**src/rtl/zimbo_uart_tx.sv**
```systemverilog
// Memory-mapped 8N1 UART transmitter with a small transmit FIFO.
// DATA register pushes a byte; STATUS reports FIFO/line state and a sticky overflow flag.
module zimbo_uart_tx #(
    parameter int unsigned CLKS_PER_BIT = 16,
    parameter logic [15:0] BASE_ADDR    = 16'hFF00,
    parameter int unsigned FIFO_DEPTH   = 4
) (
    input  logic        clock,
    input  logic        reset,
    input  logic [15:0] addrm,
    input  logic [15:0] wmdata,
    input  logic        memwr_en,
    output logic        io_sel,
    output logic [15:0] io_rdata,
    output logic        txd,
    output logic        tx_busy
);

    localparam int unsigned AW = $clog2(FIFO_DEPTH);
    localparam logic [15:0] BaudReload = 16'(CLKS_PER_BIT - 1);
    localparam logic [AW:0] FullCount = (AW + 1)'(FIFO_DEPTH);
    localparam logic [15:0] StatusAddr = BASE_ADDR + 16'd1;

    typedef enum logic [1:0] {StIdle, StStart, StData, StStop} state_e;

    state_e        state_q, state_d;
    logic [15:0]   baud_q, baud_d;
    logic [2:0]    bit_q, bit_d;
    logic [7:0]    shift_q, shift_d;
    logic          txd_q, txd_d;

    logic [7:0]    mem_q [FIFO_DEPTH];
    logic [AW-1:0] wr_ptr_q, rd_ptr_q;
    logic [AW:0]   count_q, count_d;
    logic          ovf_q, ovf_d;
    logic          sel_q, sts_q;

    logic          wr_data, wr_status, push, pop, full, empty;
    logic [15:0]   status;
    logic          unused_wdata_hi;

    assign unused_wdata_hi = ^wmdata[15:8];

    assign wr_data   = memwr_en && (addrm == BASE_ADDR);
    assign wr_status = memwr_en && (addrm == StatusAddr);
    assign full      = (count_q == FullCount);
    assign empty     = (count_q == '0);
    // A full FIFO still takes a write when the shifter pops on the same edge.
    assign push      = wr_data && (!full || pop);

    always_comb begin
        count_d = count_q;
        unique case ({push, pop})
            2'b10:   count_d = count_q + 1'b1;
            2'b01:   count_d = count_q - 1'b1;
            default: count_d = count_q;
        endcase
    end

    always_comb begin
        ovf_d = ovf_q;
        if (wr_data && !push) begin
            ovf_d = 1'b1;
        end else if (wr_status && wmdata[0]) begin
            ovf_d = 1'b0;
        end
    end

    always_ff @(posedge clock) begin
        if (push) begin
            mem_q[wr_ptr_q] <= wmdata[7:0];
        end
    end

    always_ff @(posedge clock or posedge reset) begin
        if (reset) begin
            wr_ptr_q <= '0;
            rd_ptr_q <= '0;
            count_q  <= '0;
            ovf_q    <= 1'b0;
            sel_q    <= 1'b0;
            sts_q    <= 1'b0;
        end else begin
            if (push) begin
                wr_ptr_q <= wr_ptr_q + 1'b1;
            end
            if (pop) begin
                rd_ptr_q <= rd_ptr_q + 1'b1;
            end
            count_q <= count_d;
            ovf_q   <= ovf_d;
            sel_q   <= (addrm == BASE_ADDR) || (addrm == StatusAddr);
            sts_q   <= (addrm == StatusAddr);
        end
    end

    always_comb begin
        state_d = state_q;
        baud_d  = baud_q;
        bit_d   = bit_q;
        shift_d = shift_q;
        txd_d   = txd_q;
        pop     = 1'b0;
        unique case (state_q)
            StIdle: begin
                txd_d = 1'b1;
                if (!empty) begin
                    pop     = 1'b1;
                    shift_d = mem_q[rd_ptr_q];
                    baud_d  = BaudReload;
                    state_d = StStart;
                    txd_d   = 1'b0;
                end
            end
            StStart: begin
                if (baud_q == '0) begin
                    baud_d  = BaudReload;
                    bit_d   = '0;
                    state_d = StData;
                    txd_d   = shift_q[0];
                end else begin
                    baud_d = baud_q - 16'd1;
                end
            end
            StData: begin
                if (baud_q == '0) begin
                    baud_d = BaudReload;
                    if (bit_q == 3'd7) begin
                        state_d = StStop;
                        txd_d   = 1'b1;
                    end else begin
                        bit_d   = bit_q + 3'd1;
                        shift_d = shift_q >> 1;
                        txd_d   = shift_q[1];
                    end
                end else begin
                    baud_d = baud_q - 16'd1;
                end
            end
            StStop: begin
                txd_d = 1'b1;
                if (baud_q == '0) begin
                    if (!empty) begin
                        pop     = 1'b1;
                        shift_d = mem_q[rd_ptr_q];
                        baud_d  = BaudReload;
                        state_d = StStart;
                        txd_d   = 1'b0;
                    end else begin
                        state_d = StIdle;
                    end
                end else begin
                    baud_d = baud_q - 16'd1;
                end
            end
            default: begin
                state_d = StIdle;
                txd_d   = 1'b1;
            end
        endcase
    end

    always_ff @(posedge clock or posedge reset) begin
        if (reset) begin
            state_q <= StIdle;
            baud_q  <= '0;
            bit_q   <= '0;
            shift_q <= '0;
            txd_q   <= 1'b1;
        end else begin
            state_q <= state_d;
            baud_q  <= baud_d;
            bit_q   <= bit_d;
            shift_q <= shift_d;
            txd_q   <= txd_d;
        end
    end

    assign tx_busy  = (state_q != StIdle) || !empty;
    assign status   = {11'b0, ovf_q, full, empty, tx_busy, ~full};
    assign io_sel   = sel_q;
    assign io_rdata = (sel_q && sts_q) ? status : 16'h0000;
    assign txd      = txd_q;

endmodule

```
**config.mk**
```make
export PLATFORM = asap7
export DESIGN_NAME = zimbo_uart_tx
export DESIGN_NICKNAME = d
export VERILOG_FILES = /design/src/rtl/zimbo_uart_tx.sv
export SDC_FILE = /design/constraint.sdc
export NUM_CORES = 1
export LEC_CHECK = 0
export BUFFER_PORTS_ARGS = -buffer_cell BUFx2_ASAP7_75t_R
export CORE_AREA = 1 1 11.9 12.1
export CORNER = WC
export DETAILED_ROUTE_END_ITERATION = 16
export DIE_AREA = 0 0 12.9 13.1
export GPL_TIMING_DRIVEN = 0
export PLACE_DENSITY = 0.77
export SETUP_SLACK_MARGIN = 40.0
export SLEW_MARGIN = 20
export SYNTH_ARGS = -nofsm -noshare
export SYNTH_HDL_FRONTEND = slang
export SYNTH_SLANG_ARGS = --single-unit
```
**constraint.sdc**
```tcl
# times in ps, capacitances in fF
create_clock -name clock -period 480 [get_ports clock]
set_clock_uncertainty 10 [all_clocks]
set_input_delay 72 -clock clock [delete_from_list [all_inputs] [get_ports clock]]
set_output_delay 72 -clock clock [all_outputs]
set_load 5 [all_outputs]
```
==> metrics.md, run 1 <==
| Metric | Value |
|---|---|
| Synth top area share | `0.248` |
| Final hold violations | `0` |
| Antenna-violating nets left | `0` |
| Routability cong. | `between 0.5 and 0.6` |
| Setup TNS | `0 ps` |
| Asr flop ratio synth | `0.556` |
| Finished Layout Cells | `699` |
| Comb pwr share | `0.534` |
| Number of synthesized register bits | `72` |
| Clk Latency, worst-skew pair | `93 ps` |
| Critical path type | `reg -> reg` |
| Cts bufs inserted | `9` |
| Clk slew on worst S/H paths | `around 33 ps` |
| Largest net degree at the start of global routing | `17` |
| Clk buf depth | `2` |
| IO Port Bufs | `34` |
| Worst Hold Class | `in -> reg` |
| Dpl ws | `-11.3 ps` |
| Chip width | `around 13 microns` |
| RSZ-0062 raised after global routing | `yes` |
| Crit path max fanout | `10` |
| Synth Area per Inst | `about 0.13 sq um` |
| H-tree levels | `3` |
| Pint | `347 uW` |
| Max Cap Violations | `0` |
| Area delta synth->final | `23.0%` |
| Layout cell share with drive strength beyond 1 | `0.355` |
| Synthesized instance count | `479` |
| Placement Cell Area | `69.2 sq um` |
| CTS tree | `built` |
| DRC Markers | `0` |
| Startpoint types | `flop` |
| Fin Hold WS | `approximately 5.5 ps` |
| Crit path required time | `between 500 and 600 ps` |
| Worst slew pin tran | `126 ps` |
| Root buffer cell | `BUFx4` |
| # rows | `40` |
| Via density per instance | `6.85` |
| Nets | `649` |
| Tcrit/Tclk final | `0.947` |
| Largest cells by area after synthesis | `DFFASRHQNx1, DFFHQNx1, AO21x1` |
| Initial Utilization | `0.521` |
| Placed Cells | `644` |
| Util after Layout | `0.641` |
| Synth Warn # | `1` |
| I/O pin count | `54` |
| Detailed Place HPWL | `882 microns` |
| Unique masters post-synth | `44` |
| Starting DRC count in detailed routing | `111` |
| Crit path DAT | `516 ps` |
| Slew Limit Fails | `0` |
| Antenna diodes | `0` |
| Register area share after synthesis | `0.401` |
| Switch Pwr | `211 uW` |
| PnR worst setup slack | `~25 ps` |
| Register share of total power | `0.293` |
| Gr usage total | `0.0909` |
| Grt ovf | `0` |
| Core Area | `around 120 sq um` |
| Routed WL | `1210 microns` |
| WL/cell | `1.73 microns` |
| FMAX | `approximately 2200 MHz` |
| Leakage | `roughly 910 nW` |
| Worst setup EP type | `flop` |
| Power per cell area | `7440 nW/um^2` |
| Area of the die | `169 sq um` |
| DR pass1 iterations | `4` |
| Final instance area | `75.2 sq um` |
| Global-route wire length before repair | `2020 microns` |
| Synth Cell Area | `61.1 sq um` |
| Final setup viols | `0` |
| # clock sinks | `around 70` |
| Vias in the first global route | `~4400` |
| Number of fill cells | `616` |
| Post-route total power | `559 uW` |
| Outcome | `finished, final reports clean` |
| Sw frac | `0.377` |
| Maximum vdd ir drop | `between 5000 and 6000 uV` |
| Post-synth top area cell | `DFFASRHQNx1` |
| Die height | `13.1 microns` |
| Primary FF master, synth | `DFFASRHQNx1` |
| Total number of vias | `4790` |
| Slew margin rel. | `0.605` |
| Crit path time final | `between 400 and 500 ps` |
| Clock Power Share | `0.174` |
[layout by cell type (no fill, tap or decap), types with 4 or more instances in the layout]
| cell | n |
|---|---|
| OR3x1 | 14 |
| AND4x1 | 16 |
| AND5x1 | 11 |
| DFFASRHQNx1 | 40 |
| OR5x1 | 5 |
| AOI21x1 | 6 |
| OA21x2 | 20 |
| NAND2x1 | 30 |
| OA211x2 | 20 |
| INVx1 | 77 |
| BUFx4 | 9 |
| BUFx4f | 4 |
| OR4x2 | 4 |
| BUFx3 | 7 |
| AND5x2 | 4 |
| OAI21x1 | 6 |
| AO21x1 | 52 |
| BUFx2 | 87 |
| TIEHIx1 | 40 |
| OAI22x1 | 4 |
| NOR2x1 | 14 |
| AND2x2 | 16 |
| AND3x1 | 29 |
| NAND2x2 | 5 |
| BUFx6f | 9 |
| DFFHQNx1 | 32 |
| TIELOx1 | 11 |
[critical path: stages, from the launching register on]
cell and delay [ps]:
DFFASRHQNx1 98, AND5x2 71, AND3x1 44, BUFx10 35, AO21x1 31, BUFx6f 33, BUFx12f 30, AND5x2 56
AO21x1 24
[registers in the layout, summed over array words and instances, names as in the netlist]
register  cells
count_q       3
bit_q         3
sts_q         1
wr_ptr_q      2
state_q       2
io_sel        1
txd           1
rd_ptr_q      2
baud_q       16
shift_q       8
mem_q        32
ovf_q         1
[logic make-up after synthesis]
group	after synthesis	share of synthesized area
other	2	0.00143
buffers and inverters	112	0.105
AND/OR/NAND/NOR	162	0.255
AO/OA/AOI/OAI	126	0.225
XOR/XNOR	5	0.0131
flip-flops	72	0.401
[synthesized netlist by cell type, types with 3 or more instances]
cell          n
OR5x1         5
AND5x1       14
BUFx2        25
XNOR2x2       3
OR3x1        14
NOR2x1       15
AO21x1       54
DFFASRHQNx1  40
NAND2x1      35
AOI21x1       6
INVx1        78
AND4x1       18
AND3x1       32
OA21x2       20
DFFHQNx1     32
OAI22x1       4
BUFx3         4
OR4x2         4
OA211x2      20
AND2x2       17
OAI21x1       6
[layout make-up]
class                           instances  area (sq um)  area share
Clock buffer                           12          1.50      0.0200
Timing Repair Buffer                   75          6.01      0.0799
Tie cell                               51          2.23      0.0297
Sequential cell                        72          24.5       0.326
Inverter                               78          3.44      0.0458
Buffer                                 34          3.51      0.0468
Clock inverter                          4         0.262     0.00349
Tap cell                               80          2.33      0.0310
Multi-Input combinational cell        293          31.4       0.417
[repair_timing]
action,4_1_cts,5_1_grt
hold buffers,1,0
resized for setup,25,10
setup buffers,33,5
pin swaps,8,3
setup endpoints to repair,61,51
endpoints found under the hold margin,10,0
[per-layer routing]
layer / vias to the layer above / routed length, microns / global-route usage / part of all wire
M1: 1872 / - / - / -
M2: 2609 / 447 / 0.202 / 0.37
M3: 272 / 620 / 0.193 / 0.51
M4: 37 / 117 / 0.0251 / 0.097
M5: 0 / 27 / 0.0224 / 0.022
M6: 0 / 0 / 0 / 0
M7: - / 0 / 0 / 0
[final timing paths]
kind,from,to,slack [ps],depth (start not counted)
setup / recovery,baud_q[3],mem_q[0][5],25,8
hold / removal,addrm[0],sts_q,5,2
setup reg to reg,baud_q[3],mem_q[0][5],25,8
hold reg to reg,shift_q[7],shift_q[7],75,1
max in group asynchronous,reset,txd,344,4
min in group asynchronous,reset,wr_ptr_q[1],9,3
[power groups by stage]
stage,clock network [mW],registers (mW),logic [mW]
after global routing,0.102,0.165,0.312
final,0.0971,0.164,0.298
after global placement,0,0.172,0.243
after floorplan,0,0.170,0.217
after detailed placement,0,0.173,0.247
after CTS,0.0984,0.163,0.286
Power figures use the tool's default switching activity.
==> run 2, diff against run 1 <==
Settings changed: MAX_ROUTING_LAYER set to M5.
==> run 2 against run 1 <==
Maximum frequency shrank 0.39%; die area did not move; register-to-register slack got worse by 2 ps; cell count stayed put; sequential share of layout area stayed put; worst hold slack better by 0.20 ps; final area is the same; critical path type unchanged; largest cell class unchanged; highest routed layer unchanged.
==> metrics.md, run 2 (same netlist as run 1, synthesis figures left out) <==
| Metric | Value |
|---|---|
| Post-route total power | `560 uW (+0.12%)` |
| Max FFs per register | `32 (unchanged)` |
| DRC Markers | `0 (unchanged)` |
| Antenna diodes | `0 (unchanged)` |
| Critical Path Source | `baud_q[3]` |
| Placed Cells | `644 (unchanged)` |
| Core Area | `117 sq um (unchanged)` |
| Critical R2R Capture | `mem_q[0][5]` |
| Number of fill cells | `616 (unchanged)` |
| Grt ovf | `0 (unchanged)` |
| IO Port Bufs | `34 (unchanged)` |
| WL/cell | `1.75 microns (+0.66%)` |
| Initial Utilization | `0.521 (unchanged)` |
| Commonest cells after routing, fill and taps aside | `BUFx2, INVx1, AO21x1, DFFASRHQNx1, TIEHIx1` |
| Worst setup EP type | `flop` |
| Clk Latency, worst-skew pair | `92 ps (about the same)` |
| CTS tree | `built` |
| Critical path's top delay family | `simple AND/OR/NAND/NOR gates` |
| Gr usage total | `0.119 (+0.0279)` |
| Clk buf depth | `2 (unchanged)` |
| Maximum vdd ir drop | `4850 uV (-9.3%)` |
| DR pass1 iterations | `3 (-1)` |
| Final setup viols | `0 (unchanged)` |
| Power per cell area | `7450 nW/um^2 (+0.12%)` |
| Max Cap Violations | `0 (unchanged)` |
| Finished Layout Cells | `699 (unchanged)` |
| Root buffer cell | `BUFx4` |
| Hold_sp | `addrm[0]` |
| Slowest cell on the critical path | `DFFASRHQNx1` |
| Global-route wire length before repair | `2020 microns (unchanged)` |
| Nets | `649 (unchanged)` |
| Crit path to | `mem_q[0][5]` |
| Crit path max fanout | `10 (unchanged)` |
| Worst Hold Class | `in -> reg` |
| Routed wl M4 | `104 microns (-11%)` |
| Worst r2r src | `baud_q[3]` |
| Via density per instance | `6.81 (-0.56%)` |
| M3 Wirelength | `619 microns (-0.16%)` |
| Leakage | `909 nW (unchanged)` |
| Area of the die | `169 sq um (unchanged)` |
| Slowest stage delay, CP | `99 ps (about the same)` |
| Largest regs | `mem_q: 32 flops, baud_q: 16 flops, shift_q: 8 flops` |
| WL M2 | `465 microns (+4.0%)` |
| I/O pin count | `54 (unchanged)` |
| WP depth | `8 (unchanged)` |
| Flop2flop setup slack | `24 ps (-2 ps)` |
| H-tree levels | `3 (unchanged)` |
| Antenna-violating nets left | `0 (unchanged)` |
| Outcome | `finished, final reports clean` |
| WP buf/inv | `3 (unchanged)` |
| Routability cong. | `0.583 (+10%)` |
| Starting DRC count in detailed routing | `113 (+1.8%)` |
| Detailed Place HPWL | `882 microns (unchanged)` |
| Chip width | `12.9 microns (unchanged)` |
| Crit-path cells | `AND5x2, AND3x1, BUFx10, AO21x1, BUFx6f, BUFx12f, AND5x2, AO21x1` |
| Area delta synth->final | `23.0% (unchanged)` |
| RSZ-0062 raised after global routing | `yes` |
| Crit path time final | `456 ps (+1.78 ps)` |
| Clk slew on worst S/H paths | `34 ps (about the same)` |
| Critical path type | `reg -> reg` |
| Vias in the first global route | `4409 (unchanged)` |
| Worst slew pin tran | `127 ps (+0.714 ps)` |
| Routed WL | `1220 microns (+0.66%)` |
| Tcrit/Tclk final | `0.951 (+0.00372)` |
| Largest register by flop count | `mem_q` |
| # clock sinks | `72 (unchanged)` |
| Startpoint types | `flop` |
| Slew Limit Fails | `0 (unchanged)` |
| FMAX | `2190 MHz (-0.39%)` |
| Layout cell share with drive strength beyond 1 | `0.355 (unchanged)` |
| Total number of vias | `4763 (-0.56%)` |
| Crit path required time | `542 ps (about the same)` |
| Slew margin rel. | `0.603 (-0.00223)` |
| Crit path DAT | `518 ps (+2 ps)` |
| Largest net degree at the start of global routing | `17 (unchanged)` |
| Final hold violations | `0 (unchanged)` |
| # rows | `40 (unchanged)` |
| Die height | `13.1 microns (unchanged)` |
| Cells on worst reg2reg path | `8 (unchanged)` |
| Cts bufs inserted | `9 (unchanged)` |
| Commonest non-fill, non-tap cell in the layout | `BUFx2` |
[run 2: per-stage QoR]
| step | worst slack (ps) | util | hold slack [ps] | setup TNS (ps) | area (sq um) |
|---|---|---|---|---|---|
| global placement | -13.5 | 0.587 | 72.0 | -176 | 68.8 |
| global route | 14.5 | 0.641 | 1.49 | 0 | 75.2 |
| detailed placement | -11.3 | 0.590 | 73.5 | -120 | 69.2 |
| CTS | 26.8 | 0.635 | 3.35 | 0 | 74.5 |
| finish | 23.6 | 0.641 | 5.68 | 0 | 75.2 |
| floorplan | 18.7 | - | 69.2 | 0 | 64.0 |
[run 2: report_power, final]
group	switching (mW)	internal (mW)
Sequential	0.0139	0.150
Combinational	0.149	0.149
Clock	0.0491	0.0482
[run 2: worst min-delay path by stage]
stage,end,cells after the start
5_1_grt,sts_q,2
2_1_floorplan,shift_q[7],1
3_5_place_dp,shift_q[7],1
3_3_place_gp,shift_q[7],1
4_1_cts,sts_q,2
6_report,sts_q,2
[run 2: timing repair]
action                                 in CTS  in global routing
setup endpoints to repair                  61                 49
pin swaps                                   8                  3
hold buffers                                1                  0
setup buffers                              33                  5
endpoints found under the hold margin      10                  0
gates resized for setup                    25                 10
[run 2: routing by layer]
layer / global-route usage / part of all wire / vias to the layer above
M1: - / - / 1872
M2: 0.205 / 0.38 / 2581
M3: 0.192 / 0.51 / 274
M4: 0.0232 / 0.085 / 36
M5: 0.0239 / 0.025 / 0
M6: - / 0 / 0
M7: - / 0 / -
[run 2: cell type report]
| type | instances | area, sq um | share of cell area |
|---|---|---|---|
| clock buffers | 12 | 1.50 | 0.0200 |
| inverters | 78 | 3.44 | 0.0458 |
| well taps | 80 | 2.33 | 0.0310 |
| plain buffers | 34 | 3.51 | 0.0468 |
| tie cells | 51 | 2.23 | 0.0297 |
| flip-flops and latches | 72 | 24.5 | 0.326 |
| multi-input cells | 293 | 31.4 | 0.417 |
| repair buffers | 75 | 6.01 | 0.0799 |
| clock inverters | 4 | 0.262 | 0.00349 |
==> run 3, diff against run 2 <==
Settings changed: CORE_AREA 1 1 11.9 12.1 to 1 1 11.4 11.6, DIE_AREA 0 0 12.9 13.1 to 0 0 12.4 12.6, PLACE_DENSITY 0.77 to 0.76.
Clock period 480 ps to 430 ps, I/O delays scaled along.
==> run 3 against run 2 <==
The run now ends with setup timing unresolved; maximum frequency decreased by 3.2%; total power rose by 19%; register-to-register slack lost 65 ps; core utilization increased by 12 points; cell count rose by 7.3%; critical endpoint is now mem_q[0][6].
==> metrics.md, run 3 (same netlist as run 1, synthesis figures left out) <==
| Metric | Value |
|---|---|
| Outcome | `complete, but fails checks` |
| Failing checks | `setup timing` |
| WL/cell | `1.90 microns (+8.6%)` |
| Largest regs | `mem_q: 32 flops, baud_q: 16 flops, shift_q: 8 flops` |
| Crit path time final | `472 ps (+15.1 ps)` |
| Power per cell area | `8210 nW/um^2 (+10%)` |
| Global-route wire length before repair | `2170 microns (+7.6%)` |
| WP depth | `8 (unchanged)` |
| Gr usage total | `0.138 (+0.0197)` |
| Slowest stage delay, CP | `112 ps (+14 ps)` |
| Cells on worst reg2reg path | `8 (unchanged)` |
| Final setup viols | `70 (+70)` |
| FMAX | `2120 MHz (-3.2%)` |
| Fin Hold WS | `7.60 ps (+1.92 ps)` |
| Slowest cell on the critical path | `DFFASRHQNx1` |
| WP buf/inv | `3 (unchanged)` |
| GRT M3 Usage | `0.226 (+0.0340)` |
| Worst setup EP type | `flop` |
| Max Cap Violations | `0 (unchanged)` |
| GR peak layer | `M2` |
| Routability cong. | `0.562 (-3.5%)` |
| Slew Limit Fails | `0 (unchanged)` |
| Commonest non-fill, non-tap cell in the layout | `BUFx2` |
| Routed WL | `1420 microns (+17%)` |
| # clock sinks | `72 (unchanged)` |
| IO Port Bufs | `34 (unchanged)` |
| Tcrit/Tclk final | `1.10 (+0.146)` |
| Commonest cells after routing, fill and taps aside | `BUFx2, INVx1, AO21x1, DFFASRHQNx1, TIEHIx1` |
| Flop2flop setup slack | `-42 ps (-65 ps)` |
| Comb pwr share | `0.598 (+0.064)` |
| Detailed Place HPWL | `909 microns (+3.1%)` |
| Area of the die | `156 sq um (-7.5%)` |
| Sw frac | `0.391 (+0.0131)` |
| Total number of vias | `5192 (+9.0%)` |
| Crit path DAT | `540 ps (+22 ps)` |
| PnR worst setup slack | `-41.5 ps (-65.1 ps)` |
| Switch Pwr | `259 uW (+23%)` |
| Clk Latency, worst-skew pair | `100 ps (+8 ps)` |
| DRC Markers | `0 (unchanged)` |
| Max FFs per register | `32 (unchanged)` |
| Grt ovf | `0 (unchanged)` |
| CTS tree | `built` |
| Clk slew on worst S/H paths | `58 ps (+23 ps)` |
| Nets | `704 (+8.5%)` |
| Final instance area | `80.8 sq um (+7.4%)` |
| M4 Resource Use GR | `0.0238 (+0.000617)` |
| Vias in the first global route | `4722 (+7.1%)` |
| # rows | `38 (-5.0%)` |
| Final hold violations | `0 (unchanged)` |
| RSZ-0062 raised after global routing | `yes` |
| Maximum vdd ir drop | `3930 uV (-19%)` |
| Register share of total power | `0.278 (-0.015)` |
| Clk buf depth | `2 (unchanged)` |
| Antenna diodes | `0 (unchanged)` |
| I/O pin count | `54 (unchanged)` |
| Critical R2R Capture | `mem_q[0][6]` |
| Worst slew pin tran | `167 ps (+39.4 ps)` |
| Core Area | `106 sq um (-9.3%)` |
| Largest register by flop count | `mem_q` |
| Antenna-violating nets left | `0 (unchanged)` |
| Crit path required time | `499 ps (-43 ps)` |
| DR pass1 iterations | `4 (+1)` |
| Critical path type | `reg -> reg` |
| Root buffer cell | `BUFx2` |
| Chip width | `12.4 microns (-3.9%)` |
| Layout cell share with drive strength beyond 1 | `0.421 (+0.0660)` |
| Area delta synth->final | `32.1%` |
| Crit-path cells | `AND5x2, AND3x1, BUFx10, AO21x1, BUFx6f, BUFx12f, AND5x2, AO21x1` |
| Starting DRC count in detailed routing | `82 (-27%)` |
| Largest net degree at the start of global routing | `17 (unchanged)` |
| Slew margin rel. | `0.480 (-0.123)` |
| Cts bufs inserted | `9 (unchanged)` |
| Startpoint types | `flop` |
| Util after Layout | `0.759 (+0.118)` |
| Leakage | `1060 nW (+17%)` |
| Clock Power Share | `0.124 (-0.050)` |
| Via density per instance | `6.92 (+1.6%)` |
| H-tree levels | `3 (unchanged)` |
| Placement Cell Area | `69.4 sq um (+0.34%)` |
| Critical path's top delay family | `simple AND/OR/NAND/NOR gates` |
| Die height | `12.6 microns (-3.8%)` |
| Crit path max fanout | `6 (-4)` |
| Critical Path Source | `baud_q[2]` |
| Worst Hold Class | `in -> reg` |
| M2 Resource Use GR | `0.235 (+0.0306)` |
| Pint | `403 uW (+16%)` |
| Initial Utilization | `0.575 (+0.0532)` |
| Crit path to | `mem_q[0][6]` |
| Worst r2r src | `baud_q[2]` |
## run 3: changes by cell type in the layout (fill, tap and decap cells not counted), moves of 3 or more
cell / previous run / this run
BUFx2: 87 / 118
BUFx3: 7 / 24
BUFx6f: 9 / 25
BUFx4: 9 / 0
INVx1: 77 / 73
NOR2x1: 14 / 11
NOR2x2: 1 / 4
## run 3: how the worst min path moves through the flow
stage	from	to	slack, ps	cells after the start
final	addrm[0]	sts_q	8	3
after global routing	addrm[0]	sts_q	0.2	3
after CTS	wmdata[4]	mem_q[2][4]	0.4	3
after detailed placement	shift_q[7]	shift_q[7]	74	1
after global placement	shift_q[7]	shift_q[7]	72	1
after floorplan	addrm[0]	sts_q	63	1
## run 3: layer usage
layer / wire (microns) / vias up
M5: 42 / 0
M6: 0 / 0
M4: 143 / 42
M2: 489 / 2796
M7: 0 / -
M3: 747 / 371
M1: - / 1983
## run 3: power by group through the flow
stage / Combinational [mW] / Sequential (mW) / Clock (mW)
floorplan: 0.249 / 0.190 / 0
global placement: 0.280 / 0.192 / 0
detailed placement: 0.284 / 0.193 / 0
CTS: 0.353 / 0.183 / 0.0816
global route: 0.411 / 0.185 / 0.0865
finish: 0.397 / 0.184 / 0.0823
## run 3: metrics by stage
step / setup WS, ps / cells / total power [mW] / setup TNS (ps)
after floorplan: -31.3 / 528 / 0.438 / -745
after global placement: -65.0 / 638 / 0.473 / -2323
after detailed placement: -66.1 / 640 / 0.477 / -2402
after CTS: -37.3 / 720 / 0.617 / -1281
after global routing: -53.0 / 750 / 0.683 / -2173
final: -41.5 / 750 / 0.663 / -1674
## run 3: what timing repair did
action | 4_1_cts | 5_1_grt
endpoints found under the setup margin | 76 | 76
pin swaps | 14 | 22
endpoints found under the hold margin | 14 | 15
setup buffers | 55 | 24
resized for setup | 60 | 29
hold buffers | 5 | 6
cloned | 4 | 0
## run 3: area by class of cell
| class | count | area [sq um] |
|---|---|---|
| tie cells | 51 | 2.23 |
| repair buffers | 129 | 11.5 |
| fillers | 539 | 25.6 |
| clock inverters | 4 | 0.292 |
| inverters | 78 | 3.50 |
| flip-flops and latches | 72 | 24.5 |
| well taps | 76 | 2.22 |
| clock buffers | 12 | 0.919 |
| plain buffers | 34 | 3.63 |
| multi-input cells | 294 | 32.0 |
## run 3: worst reg2reg max path, delay by kind of cell (launching register included)
| kind | cells | stage delay, ps |
|---|---|---|
| buffers and inverters | 3 | 100 |
| AOI/OAI and AO/OA | 2 | 63 |
| DFF | 1 | 112 |
| and+or+nand+nor | 3 | 164 |
